[config.mk]
export PLATFORM = ihp-sg13g2
export DESIGN_NAME = cache_fill_ctrl
export DESIGN_NICKNAME = d
export VERILOG_FILES = /design/src/rtl/cache_fill_ctrl.sv
export SDC_FILE = /design/constraint.sdc
export NUM_CORES = 1
export LEC_CHECK = 0
export BUFFER_PORTS_ARGS = -buffer_cell sg13g2_buf_2
export CAP_MARGIN = 0
export CORE_ASPECT_RATIO = 1.2
export CORE_UTILIZATION = 25
export CTS_BUF_LIST = sg13g2_buf_4
export DETAILED_ROUTE_END_ITERATION = 8
export PLACE_DENSITY = 0.53
export SYNTH_ARGS = -nofsm -noshare
export SYNTH_HDL_FRONTEND = slang
export SYNTH_SLANG_ARGS = --single-unit
[constraint.sdc]
create_clock -name clk -period 1.39 [get_ports clk]
set_input_delay 0.278 -clock clk [delete_from_list [all_inputs] [get_ports clk]]
set_output_delay 0.278 -clock clk [all_outputs]
set_load 0.005 [all_outputs]
[src/rtl/cache_fill_ctrl.sv]
// Cache line fill controller: on a miss, issues pipelined word reads for the
// whole line (bounded outstanding count), writes returned words, then the tag.
module cache_fill_ctrl #(
  parameter int unsigned ADDR_W     = 16,
  parameter int unsigned DATA_W     = 16,
  parameter int unsigned LINE_WORDS = 8,
  parameter int unsigned MAX_OUTST  = 4
) (
  input  logic                          clk,
  input  logic                          rst,
  input  logic                          miss_detected,
  input  logic [ADDR_W-1:0]             miss_address,
  output logic                          mem_req,
  output logic [ADDR_W-1:0]             mem_addr,
  input  logic                          mem_ready,
  input  logic                          mem_data_valid,
  input  logic [DATA_W-1:0]             mem_data,
  output logic                          fsm_busy,
  output logic                          fsm_data_wen,
  output logic [$clog2(LINE_WORDS)-1:0] fsm_word_idx,
  output logic [DATA_W-1:0]             fsm_data,
  output logic                          fsm_tag_wen,
  output logic [ADDR_W-1:0]             fill_base
);

  localparam int unsigned IDX_W      = $clog2(LINE_WORDS);
  localparam int unsigned CNT_W      = IDX_W + 1;
  localparam int unsigned WORD_BYTES = DATA_W / 8;
  localparam int unsigned OFF_W      = $clog2(LINE_WORDS * WORD_BYTES);

  localparam logic [ADDR_W-1:0] LINE_MASK = ~ADDR_W'((64'd1 << OFF_W) - 64'd1);
  localparam logic [CNT_W-1:0]  LINE_CNT  = CNT_W'(LINE_WORDS);
  localparam logic [CNT_W-1:0]  LAST_IDX  = CNT_W'(LINE_WORDS - 1);
  localparam logic [CNT_W-1:0]  OUTST_LIM = CNT_W'(MAX_OUTST);

  typedef enum logic [1:0] {
    IDLE = 2'd0,
    FILL = 2'd1,
    TAG  = 2'd2
  } state_t;

  state_t           state;
  logic [CNT_W-1:0] issued;
  logic [CNT_W-1:0] returned;
  logic [CNT_W-1:0] outstanding;
  logic             issue;
  logic             ret_ok;

  // Request/address decode from registered state only, so mem_addr is stable under backpressure.
  assign mem_req  = (state == FILL) && (issued < LINE_CNT) && (outstanding < OUTST_LIM);
  assign mem_addr = fill_base + ADDR_W'(issued) * ADDR_W'(WORD_BYTES);
  assign issue    = mem_req && mem_ready;

  // Returns with nothing in flight (e.g. left over from an aborted fill) are dropped.
  assign ret_ok       = mem_data_valid && (state == FILL) && (outstanding != '0);
  assign fsm_data_wen = ret_ok;
  assign fsm_word_idx = returned[IDX_W-1:0];
  assign fsm_data     = mem_data;
  assign fsm_tag_wen  = (state == TAG);
  assign fsm_busy     = (state != IDLE) || miss_detected;

  always_ff @(posedge clk or posedge rst) begin
    if (rst) begin
      state       <= IDLE;
      issued      <= '0;
      returned    <= '0;
      outstanding <= '0;
      fill_base   <= '0;
    end else begin
      case (state)
        IDLE: begin
          if (miss_detected) begin
            fill_base   <= miss_address & LINE_MASK;
            issued      <= '0;
            returned    <= '0;
            outstanding <= '0;
            state       <= FILL;
          end
        end
        FILL: begin
          if (issue) begin
            issued <= issued + CNT_W'(1);
          end
          if (ret_ok) begin
            returned <= returned + CNT_W'(1);
          end
          if (issue && !ret_ok) begin
            outstanding <= outstanding + CNT_W'(1);
          end else if (!issue && ret_ok) begin
            outstanding <= outstanding - CNT_W'(1);
          end
          if (ret_ok && (returned == LAST_IDX)) begin
            state <= TAG;
          end
        end
        TAG: begin
          state <= IDLE;
        end
        default: begin
          state <= IDLE;
        end
      endcase
    end
  end

endmodule

==> results of run 1 <==
-- logic make-up (layout without fill, tap and decap cells) --
| family | Yosys count | count (layout) | synth area share [%] |
|---|---|---|---|
| DFF | 26 | 26 | 48.3 |
| AOI/OAI and AO/OA | 13 | 13 | 4.89 |
| muxes | 14 | 14 | 9.64 |
| xor gates and xnor gates | 17 | 17 | 9.37 |
| buffers and inverters | 37 | 80 | 9.78 |
| other | 1 | 5 | 0.275 |
| and+or+nand+nor | 53 | 53 | 17.7 |
-- worst paths after layout --
| path | from | end | slack [ns] | cells after the start |
|---|---|---|---|---|
| worst max register to register | issued[3] | outstanding[3] | 0.24 | 6 |
| worst min-delay path | miss_address[8] | fill_base[8] | 0.24 | 3 |
| worst max-delay path | fill_base[4] | mem_addr[15] | -0.08 | 6 |
| min in group asynchronous | rst | outstanding[3] | 0.42 | 2 |
| worst min register to register | returned[3] | state[1] | 0.29 | 1 |
| max in group asynchronous | rst | fill_base[10] | 0.73 | 3 |
-- cells in the mapped netlist --
library cell / n / area [µm²]
tielo: 1 / 7.26
xor2_1: 5 / 72.6
and3_1: 3 / 38.1
o21ai_1: 5 / 45.4
nor3_1: 3 / 27.2
nor4_1: 2 / 21.8
buf_2: 1 / 9.07
and4_1: 1 / 14.5
nor2b_1: 2 / 18.1
and2_1: 4 / 36.3
inv_1: 7 / 38.1
a21o_1: 2 / 25.4
xnor2_1: 12 / 174
or2_1: 1 / 9.07
nor3_2: 1 / 16.3
dfrbpq_1: 26 / 1270
nor2_1: 14 / 102
a22oi_1: 2 / 21.7
nand2b_1: 3 / 27.2
nand3_1: 4 / 36.3
nand2_1: 12 / 87.1
buf_1: 29 / 210
mux2_1: 14 / 254
nand4_1: 3 / 32.7
a21oi_1: 4 / 36.3
-- sequential cells by signal, indices dropped and copies added, names as in the netlist --
| register | flops |
|---|---|
| outstanding | 4 |
| state | 2 |
| issued | 4 |
| fill_base | 12 |
| returned | 4 |
-- power by group --
part / switching [mW] / internal [mW]
sequential: 0.192 / 1.46
clock: 0.160 / 0.137
combinational: 0.500 / 0.638
total: 0.852 / 2.24
-- layout make-up --
type	instances	area share [%]
sequential	26	41.1
multi-input combinational	97	35.3
timing repair buffer	66	18.5
clock buffer	5	2.34
inverter	7	1.23
tie	5	1.17
clock inverter	2	0.351
-- repair_timing --
| item | 4_1_cts | 5_1_grt |
|---|---|---|
| setup endpoints to repair | 5 | 7 |
| setup buffers | 1 | 0 |
| gates resized for setup | 0 | 0 |
| pin swaps | 2 | 0 |
-- worst max-delay path, delay by kind of cell (launching register included) --
kind | cells | cell delay (ns)
flops | 1 | 0.19
simple gates | 4 | 0.62
buf+inv | 1 | 0.08
xor+xnor | 1 | 0.11
-- metal layers --
metal / vias up / wire, µm / share of wire [%] / global-route usage [%]
Metal5: - / 0 / 0 / 0
Metal4: 0 / 6 / 0.11 / 0
Metal3: 2 / 2360 / 45 / 6.34
Metal2: 505 / 2870 / 55 / 9.40
Metal1: 615 / - / - / -
-- stage by stage --
| stage | total power [mW] | worst slack (ns) | setup TNS [ns] | cell area, µm² | instances |
|---|---|---|---|---|---|
| after CTS | 3.14 | -0.102 | -0.334 | 3100 | 208 |
| final | 3.09 | -0.0785 | -0.209 | 3100 | 208 |
| after detailed placement | 2.84 | 0.106 | 0 | 3010 | 200 |
| after global routing | 3.32 | -0.195 | -0.862 | 3100 | 208 |
| after global placement | 2.83 | 0.108 | 0 | 3010 | 200 |
| after floorplan | 2.32 | 0.101 | 0 | 2660 | 165 |
==> qor.yml, run 1 <==
yosysWarnings: 1
drt_iter0_markers: 34
place_congestion: 0.472
drv_fanout: 0
crit_chain: "nand4_1 -> nor3_2 -> and4_1 -> nand3_1 -> xnor2_1 -> buf_2"
dr_total_vias: 1122
die_w_um: 129
diodes: 0
antenna_found_initial: 0
route.detailed.drc: 0
cts_root_buf: "buf_4"
clkTransAtPathRegs_ns: 0.05
ios: 92
rsz0062_at_grt: "true"
avgSynthCellArea_um2: 16.4
cts_sinks: 26
hold_viol: 0
worstSkewPairLatency_ns: 0.20
required_ns: 1.11
initial_core_util_pct: 25.8
hold_class: "in -> reg"
portBuffers: 50
start_kind: "flop"
vdd_drop_max_v: 0.00349
final_cell_mix: "52 x buf_2, 26 x dfrbpq_1, 14 x nor2_1, 14 x mux2_1, 14 x buf_1"
fin_util_pct: 30.4
period_share_pct: 106
first_global_vias: 1198
wl_per_cell_um: 25.2
area_growth_pct: 17.7
cts_made_buffers: 5
die_h_um: 147
worstMarginPinSlew_ns: 0.294
synth_cells: 161
core_um2: 10200
clock.fmax_mhz: 681
n_tap_cell: 0
fin_ws_ns: -0.0785
cts_tree: "done"
leakagePower_nw: 454
fillers: 700
rows: 29
fin_skew_ns: 0.00860
slowest_stage: "and4_1"
track_usage_pct: 3.86
fin_crit_ns: 1.47
layout_commonest_cell: "buf_2"
run_status: "finished, violations left"
clk_path_buf_depth: 2
nets: 245
die-area_um2: 19000
synth_cell_type_count: 25
cap_violations: 0
drt-vias-per-instance: 5.39
setup_viol: 5
grt_max_degree: 9
critPathCaptureType: "primary output"
cts_htree_levels: 2
cts_hold_buf: 0
timing.hold.ws_ns: 0.245
maxSlewViolCount: 0
maxSlewHeadroom_pct: 88.3
synth_area_um2: 2630
ant_nets: 0
worstPathMaxFanout: 3
path_class: "reg -> out"
slowest_delay_ns: 0.22
wl_um: 5230
dr.pass1.iters: 4
cp.arrival_ns: 1.19
overflow: 0
ys_ff_latch: 26
power_density_nw_per_um2: 997
violations: "negative setup slack"
dpl.hpwl_um: 4260
multi_input_area_um2: 1100
ys_seq_area_share_pct: 48.3
drive_gt1_share_pct: 27.9
grt_pass1_wl_um: 8040
regArea_um2: 1270
Power figures use the tool's default switching activity.
==> inputs of run 2 (changes only) <==
clock period = 1.8 ns   (was 1.39 ns; I/O delays follow)
==> run 2 against run 1 <==
  * The flow now finishes without violations
  * Clock power decreased by 20%
  * Highest routed layer unchanged
  * Register-to-register slack gained 0.39 ns
  * Critical path type unchanged
  * Largest cell class unchanged
  * Core utilization decreased by 0.46 points
==> qor.yml, run 2 (synthesis results as in run 1) <==
run_status: "finished clean"
initial_core_util_pct: 25.8
busiest_layer: "Metal2"
track_usage_pct: 3.83
die_h_um: 147
multi_input_area_um2: 1100
die-area_um2: 19000
maxSlewHeadroom_pct: 88.7
cts_htree_levels: 2
required_ns: 1.44
timing.hold.ws_ns: 0.301
antenna_found_initial: 0
maxSlewViolCount: 0
fin_setup_tns_ns: 0
core_um2: 10200
worstSkewPairLatency_ns: 0.20
grt_pass1_wl_um: 7760
worstPathMaxFanout: 6
cts_hold_buf: 0
fin_crit_ns: 1.66
gr-usage-metal2_pct: 9.33
rsz0062_at_grt: "false"
area_growth_pct: 15.9
dpl.hpwl_um: 4150
route.detailed.drc: 0
vdd_drop_max_v: 0.00437
clk_path_buf_depth: 2
drt_iter0_markers: 51
first_global_vias: 1144
portBuffers: 50
power_density_nw_per_um2: 776
largest_register_ff_count: 12
cap_violations: 0
place_congestion: 0.467
cp.arrival_ns: 1.30
grt_max_degree: 9
n_tap_cell: 0
ios: 92
crit_chain: "nand4_1 -> nor3_2 -> and4_1 -> nand3_1 -> xnor2_1 -> buf_2"
rows: 29
diodes: 0
hold_class: "reg -> reg"
hold_viol: 0
metal4_length_um: 16
wl_um: 5200
period_share_pct: 92.0
clkTransAtPathRegs_ns: 0.05
start_kind: "flop"
fillers: 720
metal2_length_um: 2850
clkPwrFrac_pct: 10.0
die_w_um: 129
wl_per_cell_um: 25.8
path_class: "reg -> out"
fin_skew_ns: 0.00607
drt-vias-per-instance: 5.41
critPathTopFamily: "simple AND/OR/NAND/NOR gates"
overflow: 0
regArea_um2: 1270
dr.pass1.iters: 4
slowest_delay_ns: 0.25
pre_cts_slack_ns: 0.287
p_int_mw: 1.71
drv_fanout: 0
cts_made_buffers: 5
dr_wl_metal3_um: 2330
slowest_stage: "dfrbpq_1"
cts_tree: "done"
worstMarginPinSlew_ns: 0.283
fin_ws_ns: 0.144
crit_buf_inv: 1
cts_root_buf: "buf_4"
dr_total_vias: 1093
layout_commonest_cell: "buf_2"
p_total_mw: 2.37
clock.fmax_mhz: 604
swShare_pct: 27.6
fin_util_pct: 29.9
nets: 239
ant_nets: 0
p_comb_share_pct: 34.9
use_metal4_pct: 0
leakagePower_nw: 454
final_cell_mix: "50 x buf_2, 26 x dfrbpq_1, 14 x nor2_1, 14 x mux2_1"
reg2reg_slack_ns: 0.63
seqPwrFrac_pct: 55.1
drive_gt1_share_pct: 27.7
power.switching_uw: 655
setup_viol: 0
largest-register: "fill_base"
metal3_usage_pct: 6.26
critPathCaptureType: "primary output"
cts_sinks: 26
-- run 2: cell count changes in the layout (fill, tap and decap cells not counted) --
cell   before  now
buf_1      14   10
buf_2      52   50
-- run 2: layout make-up --
class	count	area share, %
Sequential cell	26	41.7
Multi-Input combinational cell	97	35.9
Timing Repair Buffer	60	17.2
Clock buffer	5	2.38
Inverter	7	1.25
Tie cell	5	1.19
Clock inverter	2	0.357
-- run 2: stage by stage --
step | cell area, µm² | cells
final | 3050 | 202
after global routing | 3050 | 202
after global placement | 2960 | 193
after CTS | 3040 | 200
after floorplan | 2660 | 165
after detailed placement | 2960 | 193
-- run 2: final timing paths --
| path | startpoint | endpoint | depth (start not counted) |
|---|---|---|---|
| setup / recovery | fill_base[4] | mem_addr[15] | 6 |
| setup reg to reg | state[0] | returned[3] | 5 |
| hold / removal | returned[3] | state[1] | 1 |
| hold reg to reg | returned[3] | state[1] | 1 |
| max in group asynchronous | rst | returned[2] | 3 |
| min in group asynchronous | rst | fill_base[8] | 2 |
-- run 2: timing repair --
| action | in CTS | in global routing |
|---|---|---|
| resized for setup | 0 | 0 |
| endpoints found under the setup margin | 0 | 3 |
| setup buffers | 0 | 2 |
| endpoints found under the hold margin | 0 | 0 |
-- run 2: metal layers --
layer   vias to the layer above  share of wire (%)
Metal5                        -                  0
Metal4                        0               0.31
Metal3                        8                 45
Metal2                      479                 55
Metal1                      606                  -
-- run 2: power by group through the flow --
stage | registers, mW | logic, mW | clock network, mW
after floorplan | 1.28 | 0.513 | 0
after global placement | 1.32 | 0.843 | 0
after detailed placement | 1.32 | 0.847 | 0
after CTS | 1.31 | 0.851 | 0.239
after global routing | 1.34 | 0.934 | 0.263
final | 1.31 | 0.827 | 0.237
